===== src/rtl/tristate_bus_arbiter_if.sv =====
// ---------------------------------------------------------------------------
// tristate_bus_arbiter_if
// Bundles the request/grant/driver-enable signals between the shared-bus
// arbiter and its requesters.
//   req     : per-requester level request            (requesters -> arbiter)
//   drv_on  : per-requester "actually driving" status (requesters -> arbiter)
//   gnt     : one-hot grant                           (arbiter -> requesters)
//   drv_en  : one-hot tri-state output enable         (arbiter -> requesters)
//   owner   : index of current owner, valid when busy
//   busy    : bus currently owned
//   preempt : one-cycle pulse when ownership is cut by the hold limit
//   bus_err : sticky contention flag
// Modports: master = arbiter side, slave = requester side.
// ---------------------------------------------------------------------------
interface tristate_bus_arbiter_if #(
   parameter int N_REQ = 4
);
   localparam int OW = $clog2(N_REQ);

   logic [N_REQ-1:0] req;
   logic [N_REQ-1:0] drv_on;
   logic [N_REQ-1:0] gnt;
   logic [N_REQ-1:0] drv_en;
   logic [OW-1:0]    owner;
   logic             busy;
   logic             preempt;
   logic             bus_err;

   modport master (
      input  req, drv_on,
      output gnt, drv_en, owner, busy, preempt, bus_err
   );

   modport slave (
      output req, drv_on,
      input  gnt, drv_en, owner, busy, preempt, bus_err
   );
endinterface


===== src/rtl/tristate_bus_arbiter.sv =====
// ---------------------------------------------------------------------------
// tristate_bus_arbiter
// Round-robin arbiter and driver sequencer for a shared multi-driver wire.
// At most one requester's tri-state enable is high at any time; every release
// is followed by TURN_CYC all-'z turnaround cycles plus one arbitration cycle,
// and a tenure is cut after MAX_HOLD consecutive owned cycles.
// Ports:
//   clk    : single clock, all logic on posedge
//   rst_n  : synchronous, active-low reset
//   bus    : tristate_bus_arbiter_if.master (req, drv_on in; gnt, drv_en,
//            owner, busy, preempt, bus_err out)
// Build option: define BUS_CHECK_EN to include the contention checker that
// drives the sticky bus_err flag; without it drv_on is ignored and bus_err=0.
// ---------------------------------------------------------------------------
module tristate_bus_arbiter #(
   parameter int N_REQ    = 4,
   parameter int MAX_HOLD = 16,
   parameter int TURN_CYC = 1
) (
   input  logic                   clk,
   input  logic                   rst_n,
   tristate_bus_arbiter_if.master bus
);
   localparam int OW = $clog2(N_REQ);
   localparam int HW = $clog2(MAX_HOLD + 1);
   localparam int TW = $clog2(TURN_CYC + 1);
   localparam logic [HW-1:0] HOLD_LIM = HW'(MAX_HOLD);
   localparam logic [TW-1:0] TURN_LIM = TW'(TURN_CYC);

   typedef enum logic [1:0] {IDLE, OWN, TURN} state_t;

   state_t           state_reg, state_next;
   logic [HW-1:0]    hold_cnt_reg, hold_cnt_next;
   logic [TW-1:0]    turn_cnt_reg, turn_cnt_next;
   logic [OW-1:0]    owner_reg, owner_next;
   logic [OW-1:0]    last_owner_reg, last_owner_next;
   logic [N_REQ-1:0] gnt_reg, gnt_next;
   logic             preempt_reg, preempt_next;
   logic             bus_err_reg, bus_err_next;

   logic [OW-1:0]    pick;
   logic             pick_valid;
   logic             release_own;

   // Rotating search starting just after the last owner, so a requester that
   // was just released (preempted or not) is considered last.
   always_comb begin
      logic [OW-1:0] idx;
      pick       = '0;
      pick_valid = 1'b0;
      idx        = '0;
      for (int k = 1; k <= N_REQ; k++) begin
         idx = OW'((int'(last_owner_reg) + k) % N_REQ);
         if (!pick_valid && bus.req[idx]) begin
            pick       = idx;
            pick_valid = 1'b1;
         end
      end
   end

   // Owner gives up the bus either voluntarily (req dropped) or at the limit.
   assign release_own = (state_reg == OWN) &&
                        (!bus.req[owner_reg] || hold_cnt_reg == HOLD_LIM);

   // State and registered outputs.
   always_ff @(posedge clk) begin
      if (!rst_n) begin
         state_reg      <= IDLE;
         hold_cnt_reg   <= '0;
         turn_cnt_reg   <= '0;
         owner_reg      <= '0;
         last_owner_reg <= OW'(N_REQ - 1);  // requester 0 searched first
         gnt_reg        <= '0;
         preempt_reg    <= 1'b0;
         bus_err_reg    <= 1'b0;
      end else begin
         state_reg      <= state_next;
         hold_cnt_reg   <= hold_cnt_next;
         turn_cnt_reg   <= turn_cnt_next;
         owner_reg      <= owner_next;
         last_owner_reg <= last_owner_next;
         gnt_reg        <= gnt_next;
         preempt_reg    <= preempt_next;
         bus_err_reg    <= bus_err_next;
      end
   end

   // Next-state logic.
   always_comb begin
      state_next      = state_reg;
      hold_cnt_next   = hold_cnt_reg;
      turn_cnt_next   = turn_cnt_reg;
      owner_next      = owner_reg;
      last_owner_next = last_owner_reg;
      case (state_reg)
         IDLE: begin
            if (pick_valid) begin
               state_next    = OWN;
               owner_next    = pick;
               hold_cnt_next = HW'(1);
            end
         end
         OWN: begin
            if (release_own) begin
               state_next      = TURN;
               last_owner_next = owner_reg;
               turn_cnt_next   = TURN_LIM;
            end else if (hold_cnt_reg != HOLD_LIM) begin
               hold_cnt_next = hold_cnt_reg + 1'b1;
            end
         end
         TURN: begin
            // Requests are deliberately not looked at here.
            if (turn_cnt_reg <= TW'(1)) begin
               state_next = IDLE;
            end else begin
               turn_cnt_next = turn_cnt_reg - 1'b1;
            end
         end
         default: state_next = IDLE;
      endcase
   end

   // Output logic: next values of the registered outputs plus busy.
   always_comb begin
      gnt_next     = gnt_reg;
      preempt_next = 1'b0;
      case (state_reg)
         IDLE: begin
            if (pick_valid) begin
               gnt_next = {{(N_REQ-1){1'b0}}, 1'b1} << pick;
            end
         end
         OWN: begin
            if (release_own) begin
               gnt_next     = '0;
               preempt_next = bus.req[owner_reg];  // still wanted it: forced cut
            end
         end
         default: gnt_next = '0;
      endcase
   end

`ifdef BUS_CHECK_EN
   // Contention: more than one driver, or a driver without an enable.
   always_comb begin
      bus_err_next = bus_err_reg
                   | (|(bus.drv_on & (bus.drv_on - 1'b1)))
                   | (|(bus.drv_on & ~gnt_reg));
   end
`else
   // drv_on has no consumer when the checker is compiled out.
   logic drv_on_unused;
   assign drv_on_unused = ^bus.drv_on;
   assign bus_err_next  = 1'b0;
`endif

   assign bus.gnt     = gnt_reg;
   assign bus.drv_en  = gnt_reg;  // enable and grant are the same register
   assign bus.owner   = owner_reg;
   assign bus.busy    = (state_reg == OWN);
   assign bus.preempt = preempt_reg;
   assign bus.bus_err = bus_err_reg;

endmodule


===== src/flat_wrapper.sv =====
// flat-port wrapper written by rule: the top's interface ports become plain ports
module tristate_bus_arbiter_flat 
#(
   parameter int N_REQ    = 4,
   parameter int MAX_HOLD = 16,
   parameter int TURN_CYC = 1
)
  (clk, rst_n, bus_req, bus_drv_on, bus_gnt, bus_drv_en, bus_owner, bus_busy, bus_preempt, bus_bus_err);
  tristate_bus_arbiter_if #(.N_REQ(N_REQ)) bus_i ();
  input  logic clk;
  input  logic rst_n;
  input wire logic [$bits(bus_i.req)-1:0] bus_req;
  input wire logic [$bits(bus_i.drv_on)-1:0] bus_drv_on;
  output wire logic [$bits(bus_i.gnt)-1:0] bus_gnt;
  output wire logic [$bits(bus_i.drv_en)-1:0] bus_drv_en;
  output wire logic [$bits(bus_i.owner)-1:0] bus_owner;
  output wire logic [$bits(bus_i.busy)-1:0] bus_busy;
  output wire logic [$bits(bus_i.preempt)-1:0] bus_preempt;
  output wire logic [$bits(bus_i.bus_err)-1:0] bus_bus_err;
  assign bus_i.req = bus_req;
  assign bus_i.drv_on = bus_drv_on;
  assign bus_gnt = bus_i.gnt;
  assign bus_drv_en = bus_i.drv_en;
  assign bus_owner = bus_i.owner;
  assign bus_busy = bus_i.busy;
  assign bus_preempt = bus_i.preempt;
  assign bus_bus_err = bus_i.bus_err;
  tristate_bus_arbiter #(.N_REQ(N_REQ), .MAX_HOLD(MAX_HOLD), .TURN_CYC(TURN_CYC)) u_core (.clk(clk), .rst_n(rst_n), .bus(bus_i));
endmodule

===== config.mk =====
export PLATFORM = ihp-sg13g2
export DESIGN_NAME = tristate_bus_arbiter_flat
export DESIGN_NICKNAME = d
export VERILOG_FILES = /design/src/rtl/tristate_bus_arbiter_if.sv /design/src/rtl/tristate_bus_arbiter.sv /design/src/flat_wrapper.sv
export SDC_FILE = /design/constraint.sdc
export NUM_CORES = 1
export LEC_CHECK = 0
export ABC_CLOCK_PERIOD_IN_PS = 900
export BUFFER_PORTS_ARGS = -buffer_cell sg13g2_buf_2
export CAP_MARGIN = 20
export CELL_PAD_IN_SITES_DETAIL_PLACEMENT = 0
export CELL_PAD_IN_SITES_GLOBAL_PLACEMENT = 1
export CORE_AREA = 25 25 98 101
export DETAILED_ROUTE_END_ITERATION = 10
export DIE_AREA = 0 0 123 126
export HOLD_SLACK_MARGIN = 0.03
export PLACE_DENSITY = 0.6
export SYNTH_ARGS = -nofsm -noshare
export SYNTH_HDL_FRONTEND = slang
export SYNTH_SLANG_ARGS = --single-unit
export TNS_END_PERCENT = 1

===== constraint.sdc =====
create_clock -name clk -period 0.9 [get_ports clk]
set_input_delay 0.135 -clock clk [delete_from_list [all_inputs] [get_ports clk]]
set_output_delay 0.135 -clock clk [all_outputs]
set_load 0.05 [all_outputs]

==> run metrics, run 1 <==
outcome=complete, but fails checks; violated checks=negative setup slack; final setup margin=-0.0930 ns; worst vdd ir=0.00305 V; worst hold slack=0.180 ns; Fin Clk Skew=0.00628 ns; r2r setup slk=-0.09 ns; number of global-route vias before repair=844; max-slew headroom at the worst pin=89.8%; First DRT Iteration DRCs=38; fillers=361; largest net degree at the start of global routing=6; clock slew at reported path FFs=0.04 ns; Distinct cells, synth=28; average routed wire per standard cell=19.3 um; Synth area leaders=dfrbpq_1, o21ai_1, nor2_1; crit end category=register; hold path startpoint=rst_n; row cnt=19; power share of the clock group=22.7%; CP Launch Type=register; Finished Layout Cells=157; f_max=1010 MHz; slew at the pin closest to its max-slew limit=0.256 ns; Critical Path RT=0.97 ns; Synth-to-Final Area Change=34.4%; sequential fraction of the synthesis area=50.6%; Sink Count=16; Net Switching=0.440 mW; max reg flops=5; first-pass GRT wire length=4.92 mm; Port Buffers=17; Cells after DPL=148; Die X=123 um; worst skew pair latency=0.19 ns; origin of the critical flop-to-flop path=u_core.bus.owner[0]$_SDFFE_PN0P_; n_diodes=0; Root Driver=buf_4; fraction of power spent switching nets=23.6%; FF+latch count, synth=16; max-fanout violation count=0; drt first pass iters=4; io pins=23; CP max FO=4; Crit Reg-Reg Endpoint=u_core.hold_cnt_reg[3]$_SDFFE_PN0P_; Overflow after GRT=0; Setup Viol. Count Final=13; power density over the cells=894 nW/um^2; area of the die=15,500 sq um; # H-tree levels=2; Cell Int Power=1.42 mW; CTS tree=built; Post-Syn Area per Cell=15.7 sq um; CTS Buf Count=5; Clock Path Buffers=2; setup TNS=-0.609 ns; CTS Hold Buffers Added=0; endpoints failing hold=0; layout cell share with drive strength beyond 1=23.6%; Final Cycle Share=110%; LEAKAGE=198 nW; Initial Util=29.8%; GRT Resource Usage Total=2.97%; worst-path cell chain=mux4_1 -> and2_2 -> nand4_1 -> xor2_1 -> nor2_1; Sequential Area=787 sq um; mapped cell area=1550 sq um; RSZ-0062 raised after global routing=true; DR vias=790; RePlAce Congestion=0.507; hold depth=3; crit-path max cell delay=0.25 ns; HPWL after DPL=2.46 mm; core area=5210 sq um; min cycle time layout=0.993 ns; post-layout util=40.0%; yosys warns=1; Hold WC Path Type=in2reg; Reg2Reg Depth=5; Total Power=1.86 mW; finished layout cell area=2080 sq um; DRC viols=0; Die H=126 um; DP Worst Slack=-0.0675 ns; DR vias/cell=5.03; total wire length=3.03 mm; slowest CP cell=mux4_1; footprint of the multi-input gates=689 sq um; Final Net Count=166; dpl cell area=1940 sq um; dominant cell type by area after synthesis=dfrbpq_1; Syn Inst Count=99; critical path class=reg2reg; Final ANT Viol Nets=0; Seq pwr share=56.5%; WP data arrival=1.06 ns; Tap Count=0; initial antenna violation count=0; hold path endpoint=u_core.bus.drv_en[2]$_SDFFE_PN0P_; Comb pwr share=20.8%; Max-Cap Viols=0; Primary FF master, synth=dfrbpq_1; fin. max-slew vios=0; Synth top area share=50.6%
==> final cells by class <==
cell class	count	area share, %
inverters	7	1.83
clock buffers	8	4.53
multi-input cells	68	33.1
flip-flops and latches	16	37.8
repair buffers	41	16.8
tie cells	17	5.92
==> routing by layer <==
| layer | vias up | global-route usage, % | wire [um] |
|---|---|---|---|
| Metal3 | 6 | 5.18 | 1460 |
| Metal2 | 344 | 6.88 | 1550 |
| Metal5 | - | 0 | 0 |
| Metal4 | 0 | 0 | 18 |
| Metal1 | 440 | - | - |
==> worst max-delay path by stage <==
| stage | from | endpoint |
|---|---|---|
| 2_1_floorplan | u_core.bus.owner[0]$_SDFFE_PN0P_ | u_core.hold_cnt_reg[3]$_SDFFE_PN0P_ |
| 3_3_place_gp | u_core.bus.owner[0]$_SDFFE_PN0P_ | u_core.hold_cnt_reg[3]$_SDFFE_PN0P_ |
| 3_5_place_dp | u_core.bus.owner[0]$_SDFFE_PN0P_ | u_core.hold_cnt_reg[1]$_SDFFE_PN0P_ |
| 4_1_cts | u_core.bus.owner[0]$_SDFFE_PN0P_ | u_core.hold_cnt_reg[4]$_SDFFE_PN0P_ |
| 5_1_grt | u_core.bus.owner[0]$_SDFFE_PN0P_ | u_core.hold_cnt_reg[3]$_SDFFE_PN0P_ |
| 6_report | u_core.bus.owner[0]$_SDFFE_PN0P_ | u_core.hold_cnt_reg[3]$_SDFFE_PN0P_ |
==> synthesized netlist by cell type, types with 2 or more instances <==
library cell,number
a21oi_1,6
and2_1,2
buf_1,5
dfrbpq_1,16
inv_1,7
nand2_1,9
nand2b_1,3
nand3_1,4
nand4_1,2
nor2_1,10
nor2b_1,4
nor3_1,2
o21ai_1,11
or2_1,2
xor2_1,3
==> repair_timing <==
item	in CTS	in global routing
pin swaps	0	7
setup buffers	1	0
gates resized for setup	1	8
endpoints found under the setup margin	13	17
==> kinds of logic (layout without fill, tap and decap cells) <==
| family | Yosys count | in the layout | synth area share (%) |
|---|---|---|---|
| flip-flops | 16 | 16 | 50.6 |
| XOR/XNOR | 3 | 3 | 2.81 |
| buffers and inverters | 13 | 56 | 5.74 |
| other | 2 | 17 | 0.937 |
| AND/OR/NAND/NOR | 43 | 43 | 24.1 |
| AO/OA/AOI/OAI | 21 | 21 | 13.3 |
| multiplexers | 1 | 1 | 2.46 |
==> critical path: cells and delay by family (launching register included) <==
| kind | cells | cell delay, ns |
|---|---|---|
| muxes | 1 | 0.25 |
| and+or+nand+nor | 3 | 0.32 |
| DFF | 1 | 0.19 |
| xor gates and xnor gates | 1 | 0.13 |
==> power by group through the flow <==
stage	sequential (mW)	clock, mW	combinational, mW
6_report	1.05	0.423	0.387
4_1_cts	1.05	0.433	0.369
2_1_floorplan	1.11	0	0.185
5_1_grt	1.06	0.471	0.426
3_5_place_dp	1.06	0	0.362
3_3_place_gp	1.06	0	0.361
==> cells in the final DEF, fill, tap and decap left out, drive strengths merged <==
cell / count
and3: 1
nor4: 1
nor2b: 4
nand2: 9
nor3: 2
or2: 2
nand3: 4
nand3b: 1
nand2b: 3
and2: 3
a21o: 1
a22oi: 1
a221oi: 1
inv: 7
tielo: 1
tiehi: 16
dfrbpq: 16
buf: 49
xor2: 3
o21ai: 11
a21oi: 7
mux4: 1
or3: 1
nand4: 2
nor2: 10
(Power assumes the default switching activity.)
==> inputs of run 2 (changes only) <==
Settings changed: CORE_AREA 25 25 98 101 to 25 25 91 94, DIE_AREA 0 0 123 126 to 0 0 116 119, PLACE_DENSITY 0.6 to 0.72.
==> run metrics, run 2 (synthesis results as in run 1) <==
crit path capture=u_core.bus.preempt$_SDFF_PN0_; row cnt=17 (-2); origin of the critical flop-to-flop path=u_core.bus.owner[0]$_SDFFE_PN0P_; violated checks=negative setup slack; Root Driver=buf_2; slowest CP cell=mux4_1; Overflow after GRT=0 (unchanged); Tap Count=0 (unchanged); CP max FO=4 (unchanged); Clock Path Buffers=2 (unchanged); RSZ-0062 raised after global routing=true; max-slew headroom at the worst pin=89.8% (about the same); Total Power=1.73 mW (-7.1%); layout cell share with drive strength beyond 1=23.7% (+0.15 points); first-pass GRT wire length=4.87 mm (-1.0%); Reg2Reg Depth=5 (unchanged); most frequent cells in the layout=buf_2, buf_1, tiehi; f_max=1010 MHz (+0.43%); CTS Hold Buffers Added=0 (unchanged); final setup margin=-0.0888 ns (+0.00423 ns); number of global-route vias before repair=827 (-2.0%); Hold WC Path Type=in2reg; Final ANT Viol Nets=0 (unchanged); power density over the cells=840 nW/um^2 (-6.0%); CP Depth=5 (unchanged); fin. max-slew vios=0 (unchanged); commonest non-fill, non-tap cell in the layout=buf_2; fillers=277 (-23%); worst vdd ir=0.00479 V (+57%); drt first pass iters=4 (unchanged); area of the die=13,800 sq um (-11%); CTS tree=built; average routed wire per standard cell=19.5 um (+0.74%); LEAKAGE=138 nW (-30%); Critical Path RT=0.97 ns (about the same); DRC viols=0 (unchanged); Port Buffers=17 (unchanged); Final Net Count=166 (unchanged); GRT Resource Usage Total=3.29% (+0.32 points); clock slew at reported path FFs=0.05 ns (about the same); DR vias/cell=5.07 (+0.77%); most frequent CP cell=and2_1; min cycle time layout=0.989 ns (-0.00423 ns); worst hold slack=0.182 ns (+0.00240 ns); Die H=119 um (-5.6%); core area=4190 sq um (-19%); slew at the pin closest to its max-slew limit=0.255 ns (-0.00154 ns); n_diodes=0 (unchanged); crit path from=u_core.bus.owner[0]$_SDFFE_PN0P_; initial antenna violation count=0 (unchanged); max-fanout violation count=0 (unchanged); worst-path cell chain=mux4_1 -> buf_2 -> a21oi_2 -> and2_1 -> and2_1; r2r setup slk=-0.09 ns (about the same); Initial Util=36.9% (+7.2 points); # H-tree levels=2 (unchanged); First DRT Iteration DRCs=54 (+42%); CP top delay family=multiplexers; Die X=116 um (-5.7%); RePlAce Congestion=0.504 (-0.53%); Fin Clk Skew=0.00412 ns (-0.00216 ns); crit-path max cell delay=0.26 ns (about the same); CP Launch Type=register; max reg flops=5 (unchanged); critical path class=reg2reg; Max-Cap Viols=0 (unchanged); largest net degree at the start of global routing=6 (unchanged); Sink Count=16 (unchanged); HPWL after DPL=2.49 mm (+1.2%); crit end category=register; Setup Viol. Count Final=13 (unchanged); Synth-to-Final Area Change=32.8%; worst skew pair latency=0.19 ns (about the same); endpoints failing hold=0 (unchanged); CTS Buf Count=5 (unchanged); Final Cycle Share=110% (-0.47 points); io pins=23 (unchanged); outcome=complete, but fails checks; total wire length=3.04 mm (about the same); Buf/Inv on CP=1 (+1); WP data arrival=1.06 ns (about the same); Crit Reg-Reg Endpoint=u_core.bus.preempt$_SDFF_PN0_; DR vias=791 (+0.13%)
==> run 2: cell count changes in the layout (fill, tap and decap cells not counted), sizes merged <==
cell,previous run,this run
buf,49,48
==> run 2: layer usage <==
layer	up-vias	share of wire (%)	routed length, um	GRT usage, %
Metal2	347	57	1730	8.90
Metal5	-	0	0	0
Metal4	0	1.6	50	0
Metal1	438	-	-	-
Metal3	6	41	1260	4.80
==> run 2: final cells by class <==
cell class / count / area (sq um) / area share [%]
clock buffer: 7 / 59.9 / 2.91
multi-input combinational: 68 / 693 / 33.7
tie: 17 / 123 / 6.00
timing repair buffer: 41 / 356 / 17.3
sequential: 16 / 787 / 38.3
inverter: 7 / 38.1 / 1.85
==> run 2: stage by stage <==
| stage | setup TNS (ns) | util, % | setup WS, ns | cells | area (sq um) |
|---|---|---|---|---|---|
| detailed placement | -0.472 | 46.2 | -0.0830 | 148 | 1940 |
| global route | -1.58 | 49.0 | -0.144 | 156 | 2060 |
| floorplan | -0.993 | - | -0.121 | 114 | 1670 |
| global placement | -0.369 | 46.2 | -0.0527 | 148 | 1940 |
| finish | -0.668 | 49.0 | -0.0888 | 156 | 2060 |
| CTS | -0.481 | 48.1 | -0.0640 | 156 | 2020 |
==> run 2: worst min-delay path by stage <==
stage | slack, ns | cells after the start | to | start
finish | 0.18 | 3 | u_core.bus.drv_en[2]$_SDFFE_PN0P_ | rst_n
global route | 0.17 | 3 | u_core.bus.drv_en[1]$_SDFFE_PN0P_ | rst_n
CTS | 0.17 | 3 | u_core.bus.drv_en[2]$_SDFFE_PN0P_ | rst_n
detailed placement | 0.29 | 2 | u_core.bus.drv_en[1]$_SDFFE_PN0P_ | u_core.bus.drv_en[1]$_SDFFE_PN0P_
global placement | 0.28 | 2 | u_core.bus.drv_en[1]$_SDFFE_PN0P_ | u_core.bus.drv_en[1]$_SDFFE_PN0P_
floorplan | 0.29 | 2 | u_core.last_owner_reg[0]$_SDFFE_PN1P_ | u_core.last_owner_reg[0]$_SDFFE_PN1P_
==> run 2: power by group <==
part	switching [mW]	internal, mW	total [mW]
Clock	0.155	0.134	0.290
Sequential	0.0234	1.03	1.05
Combinational	0.238	0.151	0.389
Total	0.417	1.31	1.73
==> run 2: what timing repair did <==
action,CTS,global route
setup buffers,1,0
pin swaps,1,7
cloned,0,0
gates resized for setup,2,9
setup endpoints to repair,15,18
==> run 2: worst reg2reg max path, stage by stage (launching register included) <==
cell and delay (ns):
dfrbpq_2 0.20, mux4_1 0.26, buf_2 0.10, a21oi_2 0.11
and2_1 0.12, and2_1 0.09
==> inputs of run 3 (changes only) <==
Settings changed: ABC_CLOCK_PERIOD_IN_PS 900 to unset, BUFFER_PORTS_ARGS -buffer_cell sg13g2_buf_2 to unset, CELL_PAD_IN_SITES_DETAIL_PLACEMENT 0 to unset, CELL_PAD_IN_SITES_GLOBAL_PLACEMENT 1 to unset, CORE_AREA 25 25 91 94 to 25 25 88 91, DIE_AREA 0 0 116 119 to 0 0 113 116, DONT_BUFFER_PORTS set to 1, PLACE_DENSITY 0.72 to 0.56.
==> run metrics, run 3 (synthesis results as in run 1) <==
average routed wire per standard cell=19.5 um (+0.35%); largest net degree at the start of global routing=10 (+4); CP max FO=4 (unchanged); finished layout cell area=1870 sq um (-8.9%); HPWL after DPL=2.13 mm (-14%); crit end category=register; r2r setup slk=-0.12 ns (-0.03 ns); row cnt=17 (unchanged); Die X=113 um (-2.6%); WP data arrival=1.08 ns (+0.02 ns); io pins=23 (unchanged); total wire length=2.66 mm (-13%); First DRT Iteration DRCs=50 (-7.4%); number of global-route vias before repair=649 (-22%); Seq pwr share=63.2% (+2.5 points); CP Launch Type=register; Fin Clk Skew=0.00605 ns (+0.00194 ns); Initial Util=38.6% (+1.7 points); Crit Reg-Reg Endpoint=u_core.hold_cnt_reg[3]$_SDFFE_PN0P_; footprint of the multi-input gates=686 sq um (-1.0%); first-pass GRT wire length=4.08 mm (-16%); DR vias/cell=5.21 (+2.7%); power density over the cells=887 nW/um^2 (+5.6%); LEAKAGE=138 nW (-0.16%); drt first pass iters=4 (unchanged); RePlAce Congestion=0.489 (-2.9%); Final Cycle Share=113% (+2.9 points); layout cell share with drive strength beyond 1=15.4% (-8.3 points); DR vias=708 (-10%); Final ANT Viol Nets=0 (unchanged); Total Power=1.66 mW (-3.8%); outcome=complete, but fails checks; Die H=116 um (-2.5%); worst-path cell chain=mux4_1 -> and2_2 -> nand4_1 -> xor2_1 -> nor2_1; CP top delay family=simple AND/OR/NAND/NOR gates; DRC viols=0 (unchanged); post-layout util=46.7% (-2.3 points); RSZ-0062 raised after global routing=true; Hold WC Path Type=in2reg; commonest non-fill, non-tap cell in the layout=tiehi; Setup Viol. Count Final=11 (-2); slew at the pin closest to its max-slew limit=0.261 ns (+0.00581 ns); f_max=985 MHz (-2.6%); hold path startpoint=rst_n; slowest CP cell=mux4_1; Synth-to-Final Area Change=21.0%; max-slew headroom at the worst pin=89.6% (-0.23 points); area of the die=13,100 sq um (-5.0%); Comb pwr share=19.5% (-3.0 points); core area=4010 sq um (-4.4%); endpoints failing hold=0 (unchanged); Overflow after GRT=0 (unchanged); power share of the clock group=17.3% (+0.5 points); Sink Count=16 (unchanged); Sequential Area=787 sq um (unchanged); hold path endpoint=u_core.hold_cnt_reg[4]$_SDFFE_PN0P_; worst vdd ir=0.00404 V (-16%); # H-tree levels=2 (unchanged); max-fanout violation count=0 (unchanged); most frequent cells in the layout=tiehi, buf_1, dfrbpq_1; violated checks=negative setup slack; worst skew pair latency=0.19 ns (about the same); Cells after DPL=128 (-14%); Buf/Inv on CP=0 (-1); fillers=257 (-7.2%); CTS tree=built; Finished Layout Cells=136 (-13%); Net Switching=0.389 mW (-6.7%); Max-Cap Viols=0 (unchanged); Critical Path RT=0.97 ns (about the same); max reg flops=5 (unchanged); n_diodes=0 (unchanged); Clock Path Buffers=2 (unchanged); GRT Resource Usage Total=3.00% (-0.29 points); CTS Buf Count=5 (unchanged); DP Worst Slack=-0.0767 ns (+0.00627 ns); clock slew at reported path FFs=0.05 ns (about the same); origin of the critical flop-to-flop path=u_core.bus.owner[0]$_SDFFE_PN0P_; Metal3 WL=1.18 mm (-6.2%); Cell Int Power=1.27 mW (-2.9%); hold depth=2 (-1); final setup margin=-0.115 ns (-0.0264 ns); fin. max-slew vios=0 (unchanged); Metal4 WL=63 um (+26%); initial antenna violation count=0 (unchanged); WL Metal2=1.41 mm (-18%); fraction of power spent switching nets=23.4% (-0.72 points); min cycle time layout=1.02 ns (+0.0264 ns); Tap Count=0 (unchanged); critical path class=reg2reg; Reg2Reg Depth=5 (unchanged); Port Buffers=0 (-17); dpl cell area=1770 sq um (-8.7%); Root Driver=buf_2; crit-path max cell delay=0.23 ns (-0.03 ns); Final Net Count=146 (-12%)
==> run 3: cell types whose count changed in the layout (fill, tap and decap cells not counted), sizes merged <==
cell and change:
buf -21, dlygate4sd3 +1
==> run 3: worst max path at each step <==
stage,slack [ns],cells after the start,end,start
2_1_floorplan,-0.12,5,u_core.hold_cnt_reg[3]$_SDFFE_PN0P_,u_core.bus.owner[0]$_SDFFE_PN0P_
3_3_place_gp,-0.04,6,u_core.bus.drv_en[2]$_SDFFE_PN0P_,u_core.bus.owner[0]$_SDFFE_PN0P_
3_5_place_dp,-0.08,5,u_core.hold_cnt_reg[3]$_SDFFE_PN0P_,u_core.bus.owner[0]$_SDFFE_PN0P_
4_1_cts,-0.10,5,u_core.hold_cnt_reg[3]$_SDFFE_PN0P_,u_core.bus.owner[0]$_SDFFE_PN0P_
5_1_grt,-0.17,6,u_core.bus.drv_en[1]$_SDFFE_PN0P_,u_core.bus.owner[0]$_SDFFE_PN0P_
6_report,-0.12,5,u_core.hold_cnt_reg[3]$_SDFFE_PN0P_,u_core.bus.owner[0]$_SDFFE_PN0P_
==> run 3: worst register-to-register path, stage delays in order (launching register included) <==
cell,delay [ns]
dfrbpq_2,0.20
mux4_1,0.23
and2_2,0.15
nand4_1,0.13
xor2_1,0.13
nor2_1,0.05
==> run 3: metrics by stage <==
stage               TNS [ns]  hold slack (ns)
floorplan             -0.993            0.285
global placement      -0.263            0.229
detailed placement    -0.462            0.234
CTS                   -0.758           0.0356
global route           -1.71           0.0578
finish                -0.729           0.0654
==> run 3: layout make-up <==
| cell class | instances | area share (%) |
|---|---|---|
| Tie cell | 17 | 6.58 |
| Multi-Input combinational cell | 68 | 36.6 |
| Timing Repair Buffer | 21 | 9.58 |
| Sequential cell | 16 | 42.0 |
| Clock buffer | 7 | 3.19 |
| Inverter | 7 | 2.03 |
==> run 3: power groups by stage <==
stage	clock network, mW	logic [mW]	registers [mW]
final	0.287	0.325	1.05
after global routing	0.328	0.360	1.06
after CTS	0.299	0.311	1.05
after detailed placement	0	0.309	1.07
after global placement	0	0.306	1.06
after floorplan	0	0.185	1.11
==> run 3: layer usage <==
layer / vias up / track usage (%) / part of all wire, %
Metal1: 399 / - / -
Metal5: - / 0 / 0
Metal2: 295 / 7.17 / 53
Metal3: 14 / 5.01 / 44
Metal4: 0 / 0 / 2.4
==> run 3: timing repair <==
item,in CTS,in global routing
hold endpoints to repair,0,3
resized for setup,1,5
setup buffers,0,0
hold buffers,0,1
pin swaps,3,0
setup endpoints to repair,14,17
